`src/rtl/arp_packet_sender.sv`:
```
// ARP frame builder: sends replies to received requests and broadcast requests
// for the transmit path, as 15 contiguous 32-bit beats on the MAC TX stream.
// Handshake: a beat transfers on a cycle where mac_tx_dval && mac_tx_rdy; while
// dval is high and rdy is low, data/sop/eop/mod are held stable.
module arp_packet_sender (
  input  logic        clk,
  input  logic        rst,
  input  logic [47:0] local_mac,
  input  logic [31:0] local_ip,
  input  logic        arp_req_reced,
  input  logic [47:0] req_src_mac,
  input  logic [31:0] req_src_ip,
  input  logic        arp_req_send,
  input  logic [31:0] arp_target_ip,
  input  logic        mac_tx_rdy,
  output logic [31:0] mac_tx_data,
  output logic [1:0]  mac_tx_mod,
  output logic        mac_tx_sop,
  output logic        mac_tx_eop,
  output logic        mac_tx_dval,
  output logic        tx_busy,
  output logic        tx_done,
  output logic        tx_was_reply
);

  typedef enum logic [1:0] {IDLE, LOAD, SEND, DONE} state_t;

  state_t      state_q, state_d;
  logic        reply_pend_q, reply_pend_d;
  logic        rqst_pend_q, rqst_pend_d;
  logic        sel_reply_q, sel_reply_d;
  logic [47:0] req_mac_q, req_mac_d;
  logic [31:0] req_ip_q, req_ip_d;
  logic [31:0] tgt_ip_q, tgt_ip_d;
  logic        snap_reply_q, snap_reply_d;
  logic [47:0] snap_mac_q, snap_mac_d;
  logic [31:0] snap_tip_q, snap_tip_d;
  logic [3:0]  word_q, word_d;
  logic        tx_busy_q, tx_busy_d;
  logic        tx_was_reply_q, tx_was_reply_d;

  logic [47:0] dmac, tmac;
  logic [15:0] opcode;
  logic        accept;

  always_ff @(posedge clk or posedge rst) begin
    if (rst) begin
      state_q        <= IDLE;
      reply_pend_q   <= 1'b0;
      rqst_pend_q    <= 1'b0;
      sel_reply_q    <= 1'b0;
      req_mac_q      <= '0;
      req_ip_q       <= '0;
      tgt_ip_q       <= '0;
      snap_reply_q   <= 1'b0;
      snap_mac_q     <= '0;
      snap_tip_q     <= '0;
      word_q         <= '0;
      tx_busy_q      <= 1'b0;
      tx_was_reply_q <= 1'b0;
    end else begin
      state_q        <= state_d;
      reply_pend_q   <= reply_pend_d;
      rqst_pend_q    <= rqst_pend_d;
      sel_reply_q    <= sel_reply_d;
      req_mac_q      <= req_mac_d;
      req_ip_q       <= req_ip_d;
      tgt_ip_q       <= tgt_ip_d;
      snap_reply_q   <= snap_reply_d;
      snap_mac_q     <= snap_mac_d;
      snap_tip_q     <= snap_tip_d;
      word_q         <= word_d;
      tx_busy_q      <= tx_busy_d;
      tx_was_reply_q <= tx_was_reply_d;
    end
  end

  assign accept = mac_tx_dval && mac_tx_rdy;

  always_comb begin
    state_d        = state_q;
    reply_pend_d   = reply_pend_q;
    rqst_pend_d    = rqst_pend_q;
    sel_reply_d    = sel_reply_q;
    req_mac_d      = req_mac_q;
    req_ip_d       = req_ip_q;
    tgt_ip_d       = tgt_ip_q;
    snap_reply_d   = snap_reply_q;
    snap_mac_d     = snap_mac_q;
    snap_tip_d     = snap_tip_q;
    word_d         = word_q;
    tx_was_reply_d = tx_was_reply_q;

    if (arp_req_reced) begin
      reply_pend_d = 1'b1;
      req_mac_d    = req_src_mac;
      req_ip_d     = req_src_ip;
    end
    if (arp_req_send) begin
      rqst_pend_d = 1'b1;
      tgt_ip_d    = arp_target_ip;
    end

    case (state_q)
      IDLE: begin
        if (reply_pend_q) begin
          sel_reply_d = 1'b1;
          state_d     = LOAD;
        end else if (rqst_pend_q) begin
          sel_reply_d = 1'b0;
          state_d     = LOAD;
        end
      end
      LOAD: begin
        // A same-type pulse this cycle keeps its flag set with the new fields.
        snap_reply_d = sel_reply_q;
        if (sel_reply_q) begin
          snap_mac_d = req_mac_q;
          snap_tip_d = req_ip_q;
          if (!arp_req_reced) reply_pend_d = 1'b0;
        end else begin
          snap_mac_d = '0;
          snap_tip_d = tgt_ip_q;
          if (!arp_req_send) rqst_pend_d = 1'b0;
        end
        word_d  = 4'd0;
        state_d = SEND;
      end
      SEND: begin
        if (accept) begin
          if (word_q == 4'd14) begin
            state_d        = DONE;
            tx_was_reply_d = snap_reply_q;
          end else begin
            word_d = word_q + 4'd1;
          end
        end
      end
      DONE: state_d = IDLE;
      default: state_d = IDLE;
    endcase

    tx_busy_d = (state_d != IDLE);
  end

  assign dmac   = snap_reply_q ? snap_mac_q : 48'hFFFF_FFFF_FFFF;
  assign tmac   = snap_mac_q;
  assign opcode = snap_reply_q ? 16'h0002 : 16'h0001;

  always_comb begin
    mac_tx_dval = (state_q == SEND);
    mac_tx_sop  = mac_tx_dval && (word_q == 4'd0);
    mac_tx_eop  = mac_tx_dval && (word_q == 4'd14);
    mac_tx_mod  = 2'b00;
    mac_tx_data = 32'h0;
    if (mac_tx_dval) begin
      case (word_q)
        4'd0:    mac_tx_data = dmac[47:16];
        4'd1:    mac_tx_data = {dmac[15:0], local_mac[47:32]};
        4'd2:    mac_tx_data = local_mac[31:0];
        4'd3:    mac_tx_data = 32'h0806_0001;
        4'd4:    mac_tx_data = 32'h0800_0604;
        4'd5:    mac_tx_data = {opcode, local_mac[47:32]};
        4'd6:    mac_tx_data = local_mac[31:0];
        4'd7:    mac_tx_data = local_ip;
        4'd8:    mac_tx_data = tmac[47:16];
        4'd9:    mac_tx_data = {tmac[15:0], snap_tip_q[31:16]};
        4'd10:   mac_tx_data = {snap_tip_q[15:0], 16'h0};
        default: mac_tx_data = 32'h0;
      endcase
    end
  end

  assign tx_done      = (state_q == DONE);
  assign tx_busy      = tx_busy_q;
  assign tx_was_reply = tx_was_reply_q;

endmodule

```
`config.mk`:
```
export PLATFORM = ihp-sg13g2
export DESIGN_NAME = arp_packet_sender
export DESIGN_NICKNAME = d
export VERILOG_FILES = /design/src/rtl/arp_packet_sender.sv
export SDC_FILE = /design/constraint.sdc
export NUM_CORES = 1
export LEC_CHECK = 0
export BUFFER_PORTS_ARGS = -buffer_cell sg13g2_buf_2
export CAP_MARGIN = 10
export CORE_MARGIN = 22
export CORE_UTILIZATION = 55
export DETAILED_ROUTE_END_ITERATION = 16
export GPL_TIMING_DRIVEN = 0
export PLACE_DENSITY_LB_ADDON = 0.08
export SLEW_MARGIN = 10
export SYNTH_ARGS = -nofsm -noshare
export SYNTH_HDL_FRONTEND = slang
export SYNTH_SLANG_ARGS = --single-unit
```
`constraint.sdc`:
```
create_clock -name clk -period 9.8 [get_ports clk]
set_input_delay 0.49 -clock clk [delete_from_list [all_inputs] [get_ports clk]]
set_output_delay 0.49 -clock clk [all_outputs]
set_load 0.005 [all_outputs]
```
After elaboration in Yosys (flattened, before gate mapping)

Cells that the tools add are included.

Register bits: 204
Input port bits: 197
Output and inout bits: 40
Word-level logic and storage cells: 66

Add/subtract/negate cells: 1
Equality and inequality tests: 16
Multiplexer cells: 24
Reduce and logical (&&, ||, !) cells: 12

Operator list:

| operator            | number |
|---|---|
| $pmux 32 s10        | 1 |
| $mux 48             | 2 |
| $mux 32             | 2 |
| $eq 4x3->1 const B  | 4 |
| $eq 4x4->1 const B  | 4 |
| $mux 1              | 10 |
| $mux 2              | 5 |
| $eq 4x2->1 const B  | 2 |
| $mux 4              | 2 |
| $pmux 2 s4          | 1 |
| $pmux 4 s2          | 1 |
| $reduce_and 3->1    | 2 |
| $reduce_bool 2->1   | 3 |
| $add 4x1->4 const B | 1 |
| $eq 2x2->1 const B  | 2 |
| $eq 4x1->1 const B  | 1 |
| $logic_not 4->1     | 1 |
| $logic_and 1x1->1   | 3 |
| $eq 2x1->1 const B  | 1 |
| $logic_not 2->1     | 1 |
| $ne 2x1->1 const B  | 1 |
| $ne 2x2->1 const B  | 1 |
| $reduce_and 2->1    | 1 |
| $reduce_or 2->1     | 1 |

Logic depth before layout (Yosys ltp)

Gate-level depths: netlist of the first run.

Depth after elaboration: 5
Mapped depth: 10
Gate-level depth less buffers: 7

Least setup slack after synthesis of the first run

No wires, ideal clock.

Kind: flip-flop to output port
Start point: register word_q[1]
End point: output mac_tx_data[3]
Data arrival time: 0.851 ns
Required time: 9.310 ns
Path slack: 8.459 ns
Cell stages (with the launch flop): 8
Buffers on the path: 2
Cells stage by stage: dfrbpq_1 > nor2b_2 > buf_4 > and2_1 > buf_8 > a22oi_1 > a21o_1 > a21oi_1

Longest elaborated chain between the ends: 4
Elaborated cells on any way between the ends: 14
Classes of those cells: eq/ne: 10; mux: 2; reduce/logical: 2

Ends and longest elaborated chain:

| item                                     | RTL line | text |
|---|---|---|
| from (decl)                              | 38       | `logic [3:0] word_q, word_d;` |
| from (signal assigned)                   | 72       | `word_q <= word_d;` |
| $eq 4x3->1 or $eq 4x2->1 (tied branches) | 157      | `case (word_q)` |
| $reduce_or 2->1 (no line)                | n/a      |  |
| $pmux 32 s10 (*)                         | 157      |  |
| $mux 32 (*)                              | 156      | `if (mac_tx_dval) begin` |
| to (decl)                                | 16       | `output logic [31:0] mac_tx_data,` |

Mark *: on every way between the ends. The rest lies on a longest branch, timed or not.

Worst setup path after layout of the first run

Start point: register word_q[0]
End point: output mac_tx_data[21]

The elaborated chain is that of the path after synthesis.

==> reports/metrics.yaml, run 1 <==
status:
  outcome: "finished clean"
critical_path:
  cp.buffers_inverters: 7
  cp.required_ns: 9.31
  reg2reg_setup_slack_ns: 8.12
  cpPeakStageDelay_ns: 0.28
  crit_fanout: 8
  cp-end-kind: "primary output"
  crit_path_start_kind: "register"
  critPathKind: "reg -> out"
  slowest_stage: "a221oi_1"
  crit_path_cell_trace: "buf_8, buf_1, buf_2, buf_1, buf_2, buf_1, a221oi_1, a221oi_1, buf_2"
  crit_family: "buffers and inverters"
  cp.arrival_ns: 2.22
route:
  vias_per_cell: 6.52
  first_pass_iters: 6
  drtIter0Drc: 724
  routedWlPerCell_um: 37.5
  vias: 8894
  totalWireLength_um: 51200
  drtAntennaViolNets: 0
  drc_errors: 0
yosys:
  synth_cell_types: 34
  avgSynthCellArea_sq_um: 18.5
  synth_area_sq_um: 18400
  synthCells: 995
  ys_seq_area_share_pct: 54.3
  netlist_top_cells_area: "dfrbpq_1 54%, mux2_1 12%, o21ai_1 5.1%"
  yosysWarningCount: 1
  synth-main-ff-cell: "dfrbpq_1"
  synth-seq-cells: 204
  yosysTopAreaCellShare_pct: 54.3
  synth_top_area_cell: "dfrbpq_1"
global_route:
  gr-usage-all-layers_pct: 12.8
  first_global_vias: 9244
  antenna_found_initial: 0
  grt-ovfl-total: 0
  grt_pass1_wl_um: 72500
  grt_max_degree: 9
cts:
  h-tree-depth: 2
  clockBufferDepth: 3
  hold_buffers: 0
  cts_sinks: 204
  ctsResizeCount: 0
  cts_tree: "done"
  cts.clk_slew.worst_paths_ns: 0.03
  root_buffer: "buf_8"
  clock_latency_ns: 0.31
  cts_buffers: 31
  cts_setup_buffers: 0
timing:
  finalHoldViolations: 0
  fmax_mhz: 369
  drv_fanout: 0
  rsz0062_at_grt: "false"
  finalMaxSlewViolations: 0
  fin_crit_ns: 2.71
  worst_pin_slew_ns: 0.339
  slew_headroom_pct: 86.5
  setup_viol: 0
  finClkSkew_ns: 0.0155
  period_share_pct: 27.6
  setup_tns_ns: 0
layout:
  final_cells: 1364
  filler_cell_count: 1587
  nNetsFinal: 1560
  syn_to_final_growth_pct: 23.1
  design_area_sq_um: 22600
  drive_gt1_share_pct: 25.4
  antenna_cells: 0
power:
  power_density_nw_per_um2: 136
  vdd_drop_max_uv: 1760
  leakage_nw: 817
placed_design:
  portBuffers: 231
  hpwl_um: 42300
  gp_congestion: 0.581
  place_inst: 1330
  place_area_sq_um: 21300
job:
  maxCapViolCount: 0
floorplan:
  rows: 48
  die-area_sq_um: 51500
  die_x_um: 227
  start_util_pct: 55.6
  nWellTaps: 0
  core_sq_um: 33100
  pin_count: 237
  fp.dieH_um: 227
min_path:
  worstHoldPathType: "reg -> reg"
-- flip-flops by register name, indices dropped and copies added (netlist names) --
| name | count |
|---|---|
| snap_mac_q | 48 |
| reply_pend_q | 1 |
| tx_was_reply | 1 |
| req_ip_q | 32 |
| req_mac_q | 48 |
| snap_tip_q | 32 |
| sel_reply_q | 1 |
| tx_busy | 1 |
| snap_reply_q | 1 |
| state_q | 2 |
| word_q | 4 |
| rqst_pend_q | 1 |
| tgt_ip_q | 32 |
-- tightest hold or removal path, delay by kind of cell, from the launching register on --
family             cells  cell delay [ns]
AOI/OAI and AO/OA      1             0.04
and+or+nand+nor        1             0.04
DFF                    1             0.18
-- cells in the final DEF, fill, tap and decap left out, drive strengths merged --
cell,count
inv,70
nand4,1
nor3,5
o21ai,104
a21o,6
buf,456
or2,22
nand3,59
mux2,117
a21oi,75
nand2,55
nand2b,17
dfrbpq,204
a221oi,25
a22oi,50
nor2,27
tielo,2
and4,1
nor2b,48
and2,16
nor4,2
and3,2
-- metal layers --
metal / routed length (um) / global-route usage (%) / up-vias
Metal3: 23900 / 21.5 / 423
Metal4: 3290 / 0.755 / 37
Metal1: - / - / 4364
Metal5: 369 / 0.0741 / -
Metal2: 23600 / 29.8 / 4070
-- cells in the mapped netlist, types with 25 or more instances --
master and number:
a221oi_1 25, a21oi_1 73, buf_1 29, o21ai_1 104, inv_1 65, buf_2 37, mux2_1 117, nand2_1 51
nand3_1 59, dfrbpq_1 204, a22oi_1 50, nor2b_1 43
-- final timing paths --
check / endpoint / cells after the start / start
setup / recovery: mac_tx_data[21] / 9 / word_q[0]
hold / removal: snap_mac_q[46] / 2 / req_mac_q[46]
setup reg to reg: snap_mac_q[10] / 10 / state_q[0]
hold reg to reg: snap_mac_q[46] / 2 / req_mac_q[46]
max in group asynchronous: snap_tip_q[20] / 7 / rst
min in group asynchronous: snap_tip_q[16] / 4 / rst
-- stage by stage --
| step | utilization, % | setup slack [ns] | hold slack [ns] | power, W |
|---|---|---|---|---|
| 2_1_floorplan | - | 5.64 | 0.261 | 0.00199 |
| 3_3_place_gp | 62.0 | 4.33 | 0.272 | 0.00232 |
| 3_5_place_dp | 64.2 | 7.56 | 0.276 | 0.00237 |
| 4_1_cts | 68.4 | 7.22 | 0.280 | 0.00306 |
| 5_1_grt | 68.4 | 7.08 | 0.296 | 0.00319 |
| 6_report | 68.4 | 7.09 | 0.279 | 0.00309 |
-- cell families (layout without fill, tap and decap cells) --
| logic type | after synthesis | count (layout) | synth area share, % |
|---|---|---|---|
| flip-flops | 204 | 204 | 54.3 |
| buffers and inverters | 158 | 526 | 7.64 |
| multiplexers | 117 | 117 | 11.5 |
| AO/OA/AOI/OAI | 260 | 260 | 14.2 |
| other | 1 | 2 | 0.0394 |
| AND/OR/NAND/NOR | 255 | 255 | 12.2 |
-- layout make-up --
cell class                      count  area (sq um)  share of cell area (%)
Clock inverter                      1          10.9                  0.0481
Timing Repair Buffer              334          2840                    12.6
Multi-Input combinational cell    632          6990                    30.9
Clock buffer                       33          1390                    6.13
Sequential cell                   204          9990                    44.1
Buffer                             89          1000                    4.42
Inverter                           69           405                    1.79
Tie cell                            2          14.5                  0.0641
-- where the power goes --
part	internal, W	switching, W
registers	0.00138	0.0000916
logic	0.000378	0.000546
clock network	0.000451	0.000244
Power figures use the tool's default switching activity.
==> run 2, diff against run 1 <==
--- a/config.mk
+++ b/config.mk
@@ -8,7 +8,7 @@
 export BUFFER_PORTS_ARGS = -buffer_cell sg13g2_buf_2
 export CAP_MARGIN = 10
 export CORE_MARGIN = 22
-export CORE_UTILIZATION = 55
+export CORE_UTILIZATION = 50
 export DETAILED_ROUTE_END_ITERATION = 16
 export GPL_TIMING_DRIVEN = 0
 export PLACE_DENSITY_LB_ADDON = 0.08
==> constraint.sdc (replaced) <==
create_clock -name clk -period 2.4 [get_ports clk]
set_input_delay 0.12 -clock clk [delete_from_list [all_inputs] [get_ports clk]]
set_output_delay 0.12 -clock clk [all_outputs]
set_load 0.005 [all_outputs]
==> run 2 against run 1 <==
Clock power rose to 4.1 times the previous value. Sequential cell count did not move. Register-to-register slack got worse by 7.4 ns.
==> reports/metrics.yaml, run 2 (same netlist as run 1, synthesis figures left out) <==
critical_path:
  reg2reg_setup_slack_ns: 0.72  # was 8.12 ns
  setup.worst_path.start: "word_q[0]"  # unchanged
  crit_fanout: 8  # unchanged
  critPathKind: "reg -> out"  # unchanged
  cp.required_ns: 2.28  # was 9.31 ns
  reg2reg_depth: 10  # unchanged
  crit_path_start_kind: "register"  # unchanged
  cp.arrival_ns: 2.17  # was 2.22 ns
  regToRegEndpoint: "snap_mac_q[12]"  # was snap_mac_q[10]
  crit_path_cell_trace: "buf_8, buf_1, buf_2, buf_1, buf_2, buf_1, a221oi_1, a221oi_1, buf_2"  # unchanged
  r2r_start: "state_q[0]"  # unchanged
  cp-end-kind: "primary output"  # unchanged
  endpoint: "mac_tx_data[21]"  # unchanged
  slowest_stage: "dfrbpq_1"  # was a221oi_1
  cpPeakStageDelay_ns: 0.26  # was 0.28 ns
cts:
  cts_buffers: 31  # unchanged
  clockBufferDepth: 3  # unchanged
  cts_tree: "done"  # unchanged
  ctsResizeCount: 0  # unchanged
  clock_latency_ns: 0.31  # about the same
  cts.clk_slew.worst_paths_ns: 0.03  # about the same
  root_buffer: "buf_8"  # unchanged
  cts_sinks: 204  # unchanged
  h-tree-depth: 2  # unchanged
  cts_setup_buffers: 0  # unchanged
power:
  p_seq_share_pct: 47.1  # was 47.6%
  combPwrFrac_pct: 30.6  # was 29.9%
  vdd_drop_max_uv: 11000  # was 1760 uV
  swShare_pct: 28.5  # about the same
  power_density_nw_per_um2: 524  # was 136 nW/um^2
  leakage_nw: 942  # was 817 nW
  switching_power_w: 0.00363  # was 0.000881 W
  p_int_w: 0.00909  # was 0.00221 W
  p_clk_share_pct: 22.2  # was 22.5%
floorplan:
  core_sq_um: 36200  # was 33100 sq um
  die_x_um: 236  # was 227 um
  nWellTaps: 0  # unchanged
  fp.dieH_um: 236  # was 227 um
  rows: 50  # was 48
  start_util_pct: 50.8  # was 55.6%
  pin_count: 237  # unchanged
  die-area_sq_um: 55600  # was 51500 sq um
timing:
  setup_viol: 0  # unchanged
  worst_pin_slew_ns: 0.310  # was 0.339 ns
  drv_fanout: 0  # unchanged
  rsz0062_at_grt: "false"  # unchanged
  slew_headroom_pct: 87.6  # was 86.5%
  fmax_mhz: 436
  period_share_pct: 95.5
  fin_crit_ns: 2.29
  finalHoldViolations: 0  # unchanged
  finClkSkew_ns: 0.0115  # was 0.0155 ns
  finalMaxSlewViolations: 0  # unchanged
layout:
  layout_common_cells: "268 x buf_2, 204 x dfrbpq_1, 132 x buf_1"  # unchanged
  final_util_pct: 67.1  # was 68.4%
  antenna_cells: 0  # unchanged
  top_regs: "req_mac_q: 48 flops, snap_mac_q: 48 flops"  # unchanged
  nNetsFinal: 1660  # was 1560
  syn_to_final_growth_pct: 32.0  # was 23.1%
  design_area_sq_um: 24300  # was 22600 sq um
  layout_commonest_cell: "buf_2"  # unchanged
  drive_gt1_share_pct: 23.8  # was 25.4%
  filler_cell_count: 1722  # was 1587
route:
  route.metal3.wl_um: 25200  # was 23900 um
  wl_metal4_um: 3200  # was 3290 um
  vias_per_cell: 6.32  # was 6.52
  drtIter0Drc: 613  # was 724
  wl_metal2_um: 24400  # was 23600 um
  drtAntennaViolNets: 0  # unchanged
  drc_errors: 0  # unchanged
  routedWlPerCell_um: 36.2  # was 37.5 um
  vias: 9254  # was 8894
  first_pass_iters: 5  # was 6
  totalWireLength_um: 53000  # was 51200 um
job:
  maxCapViolCount: 0  # unchanged
placed_design:
  hpwl_um: 42800  # was 42300 um
  gp_congestion: 0.589  # was 0.581
  place_area_sq_um: 21300  # about the same
  portBuffers: 231  # unchanged
min_path:
  worstHoldPathType: "in -> reg"  # was reg -> reg
  whs_path_depth: 2  # unchanged
global_route:
  antenna_found_initial: 0  # unchanged
  gr-usage-all-layers_pct: 12.3  # was 12.8%
  grt_max_degree: 9  # unchanged
  grt_pass1_wl_um: 74900  # was 72500 um
  grt-ovfl-total: 0  # unchanged
  first_global_vias: 9529  # was 9244
status:
  outcome: "finished clean"  # unchanged
[run 2: how the worst min path moves through the flow]
stage / startpoint / endpoint / slack [ns]
4_1_cts: arp_target_ip[15] / tgt_ip_q[15] / 0.0005
6_report: req_src_mac[13] / req_mac_q[13] / 0.009
3_5_place_dp: tx_was_reply / tx_was_reply / 0.28
2_1_floorplan: req_src_mac[46] / req_mac_q[46] / 0.25
5_1_grt: req_src_mac[8] / req_mac_q[8] / 0.0002
3_3_place_gp: snap_tip_q[13] / snap_tip_q[13] / 0.27
[run 2: power by group through the flow]
stage	Clock, W	Combinational, W	Sequential, W
after floorplan	0	0.00226	0.00584
after global placement	0	0.00343	0.00606
after CTS	0.00284	0.00381	0.00600
after detailed placement	0	0.00371	0.00603
after global routing	0.00295	0.00421	0.00605
final	0.00283	0.00390	0.00600
[run 2: through the flow]
step	total power (W)	cells	hold WS, ns	setup slack [ns]	TNS, ns
final	0.0127	1464	0.00890	0.107	0
after global routing	0.0132	1464	0.000160	0.0320	0
after CTS	0.0126	1450	0.000512	0.179	0
after detailed placement	0.00974	1330	0.278	0.528	0
after global placement	0.00949	1227	0.272	-0.519	-81.60
after floorplan	0.00810	996	0.249	0.317	0
[run 2: layout make-up]
class	count	area [sq um]	share of cell area, %
Sequential cell	204	9990	41.2
Multi-Input combinational cell	632	6990	28.8
Timing Repair Buffer	434	4480	18.4
Clock buffer	33	1390	5.72
Buffer	89	1000	4.12
Inverter	69	406	1.67
Tie cell	2	14.5	0.0598
Clock inverter	1	10.9	0.0448
[run 2: critical path, delay by kind of cell, from the launching register on]
family | cells | cell delay, ns
DFF | 1 | 0.26
AOI/OAI and AO/OA | 2 | 0.34
buffers and inverters | 7 | 1.30
[run 2: layer usage]
layer   track usage [%]  vias to the layer above  share of wire, %
Metal5                0                        -              0.38
Metal4            0.818                       24               6.0
Metal3             21.0                      375                48
Metal2             28.0                     4289                46
Metal1                -                     4566                 -
[run 2: timing repair]
action,CTS,global route
hold endpoints to repair,86,14
endpoints found under the setup margin,0,0
hold buffers,86,14
==> run 3, diff against run 2 <==
--- a/config.mk
+++ b/config.mk
@@ -10,7 +10,6 @@
 export CORE_MARGIN = 22
 export CORE_UTILIZATION = 50
 export DETAILED_ROUTE_END_ITERATION = 16
-export GPL_TIMING_DRIVEN = 0
 export PLACE_DENSITY_LB_ADDON = 0.08
 export SLEW_MARGIN = 10
 export SYNTH_ARGS = -nofsm -noshare
==> run 3 against run 2 <==
Clock skew down 0.0044 ns. Design area shrank 3.1%. Clock-buffer cell count did not move. Sequential cell count stayed put. Largest cell class unchanged. Critical path type unchanged. Highest routed layer unchanged. First-iteration DRC count fell by 8.8%. Fmax grew 17%.
==> reports/metrics.yaml, run 3 (same netlist as run 1, synthesis figures left out) <==
status:
  outcome: "finished clean"  # unchanged
route:
  routedWlPerCell_um: 33.4  # was 36.2 um
  totalWireLength_um: 47000  # was 53000 um
  first_pass_iters: 5  # unchanged
  drc_errors: 0  # unchanged
  vias_per_cell: 6.18  # was 6.32
  drtAntennaViolNets: 0  # unchanged
  vias: 8713  # was 9254
  drtIter0Drc: 559  # was 613
layout:
  final_cells: 1409  # was 1464
  final_util_pct: 65.0  # was 67.1%
  syn_to_final_growth_pct: 27.9  # was 32.0%
  drive_gt1_share_pct: 20.9  # was 23.8%
  top_regs: "req_mac_q: 48 flops, snap_mac_q: 48 flops"  # unchanged
  layout_common_cells: "236 x buf_2, 204 x dfrbpq_1, 133 x buf_1"  # was 268 x buf_2, 204 x dfrbpq_1, 132 x buf_1
  filler_cell_count: 1778  # was 1722
  layout_commonest_cell: "buf_2"  # unchanged
  nNetsFinal: 1605  # was 1660
  design_area_sq_um: 23500  # was 24300 sq um
  antenna_cells: 0  # unchanged
timing:
  period_share_pct: 81.7  # was 95.5%
  drv_fanout: 0  # unchanged
  finalHoldViolations: 0  # unchanged
  finClkSkew_ns: 0.00709  # was 0.0115 ns
  finalMaxSlewViolations: 0  # unchanged
  setup_tns_ns: 0  # unchanged
  fmax_mhz: 510  # was 436 MHz
  setup_slack_ns: 0.438  # was 0.107 ns
  slew_headroom_pct: 78.1  # was 87.6%
  fin_crit_ns: 1.96  # was 2.29 ns
  worst_pin_slew_ns: 0.549  # was 0.310 ns
  setup_viol: 0  # unchanged
  rsz0062_at_grt: "false"  # unchanged
cts:
  cts_tree: "done"  # unchanged
  cts.clk_slew.worst_paths_ns: 0.03  # about the same
  cts_setup_buffers: 0  # unchanged
  root_buffer: "buf_8"  # unchanged
  cts_sinks: 204  # unchanged
  clock_latency_ns: 0.30  # was 0.31 ns
  cts_buffers: 31  # unchanged
  h-tree-depth: 2  # unchanged
  clockBufferDepth: 3  # unchanged
floorplan:
  die-area_sq_um: 55600  # unchanged
  rows: 50  # unchanged
  nWellTaps: 0  # unchanged
  start_util_pct: 50.8  # unchanged
  core_sq_um: 36200  # unchanged
  die_x_um: 236  # unchanged
  pin_count: 237  # unchanged
  fp.dieH_um: 236  # unchanged
global_route:
  gr-usage-all-layers_pct: 10.9  # was 12.3%
  grt_pass1_wl_um: 67400  # was 74900 um
  first_global_vias: 9059  # was 9529
  grt-ovfl-total: 0  # unchanged
  antenna_found_initial: 0  # unchanged
  grt_max_degree: 9  # unchanged
critical_path:
  cpPeakStageDelay_ns: 0.23  # was 0.26 ns
  crit_fanout: 8  # unchanged
  cp.arrival_ns: 1.84  # was 2.17 ns
  critPathKind: "reg -> out"  # unchanged
  reg2reg_setup_slack_ns: 0.82  # was 0.72 ns
  cp.buffers_inverters: 4  # was 7
  crit_family: "buffers and inverters"  # unchanged
  slowest_stage: "dfrbpq_1"  # unchanged
  crit_path_start_kind: "register"  # unchanged
  crit_top_cell: "buf_1"
  crit_path_cell_trace: "buf_1, nor2_2, buf_1, buf_1, nand2_2, o21ai_1, a22oi_1, a21oi_1, buf_2"  # was buf_8, buf_1, buf_2, buf_1, buf_2, buf_1, a221oi_1, a221oi_1, buf_2
  cp.required_ns: 2.28  # about the same
  cp-end-kind: "primary output"  # unchanged
job:
  maxCapViolCount: 0  # unchanged
placed_design:
  place_inst: 1277  # was 1330
  gp_congestion: 0.590  # was 0.589
  hpwl_um: 38000  # was 42800 um
  place_area_sq_um: 20500  # was 21300 sq um
  portBuffers: 234  # was 231
  pre_cts_ws_ns: 0.833  # was 0.528 ns
power:
  leakage_nw: 969  # was 942 nW
  vdd_drop_max_uv: 9110  # was 11000 uV
  power_density_nw_per_um2: 515  # was 524 nW/um^2
min_path:
  worstHoldPathType: "in -> reg"  # unchanged
==> run 3: cell types whose count changed in the layout (fill, tap and decap cells not counted), sizes merged <==
cell / before / now
buf: 456 / 403
dlygate4sd3: 100 / 98
==> run 3: repair_timing <==
action                    4_1_cts  5_1_grt
hold buffers                   80       18
hold endpoints to repair       80       18
resized for setup               0        0
==> run 3: worst paths after layout <==
check | startpoint | to | cells past startpoint
setup / recovery | word_q[1] | mac_tx_data[12] | 9
hold / removal | req_src_mac[2] | req_mac_q[2] | 2
setup reg to reg | state_q[0] | snap_mac_q[22] | 7
hold reg to reg | snap_tip_q[18] | snap_tip_q[18] | 2
max in group asynchronous | rst | req_ip_q[3] | 5
min in group asynchronous | rst | req_mac_q[44] | 2
==> run 3: layout make-up <==
class | instances | area [sq um] | area share, %
tie | 2 | 14.5 | 0.0617
clock buffer | 33 | 1390 | 5.90
inverter | 69 | 406 | 1.73
multi-input combinational | 632 | 6990 | 29.7
clock inverter | 1 | 10.9 | 0.0463
timing repair buffer | 468 | 4720 | 20.1
sequential | 204 | 9990 | 42.5
==> run 3: routing by layer <==
| layer | wire length, um | share of wire, % | GRT usage [%] | vias up |
|---|---|---|---|---|
| Metal5 | 5 | 0.011 | 0 | - |
| Metal4 | 2150 | 4.6 | 0.445 | 4 |
| Metal3 | 21500 | 46 | 17.8 | 248 |
| Metal2 | 23300 | 50 | 26.3 | 4012 |
| Metal1 | - | - | - | 4449 |
==> run 3: report_power, final <==
part	switching [W]	total [W]	internal, W
Combinational	0.00194	0.00331	0.00136
Clock	0.000968	0.00281	0.00184
Sequential	0.000389	0.00601	0.00562
==> run 3: stage by stage <==
step / hold slack, ns / total power (W)
final: 0.0141 / 0.0121
after global routing: 0.000299 / 0.0126
after CTS: 0.0000166 / 0.0121
after detailed placement: 0.277 / 0.00920
after global placement: 0.273 / 0.00918
after floorplan: 0.249 / 0.00810
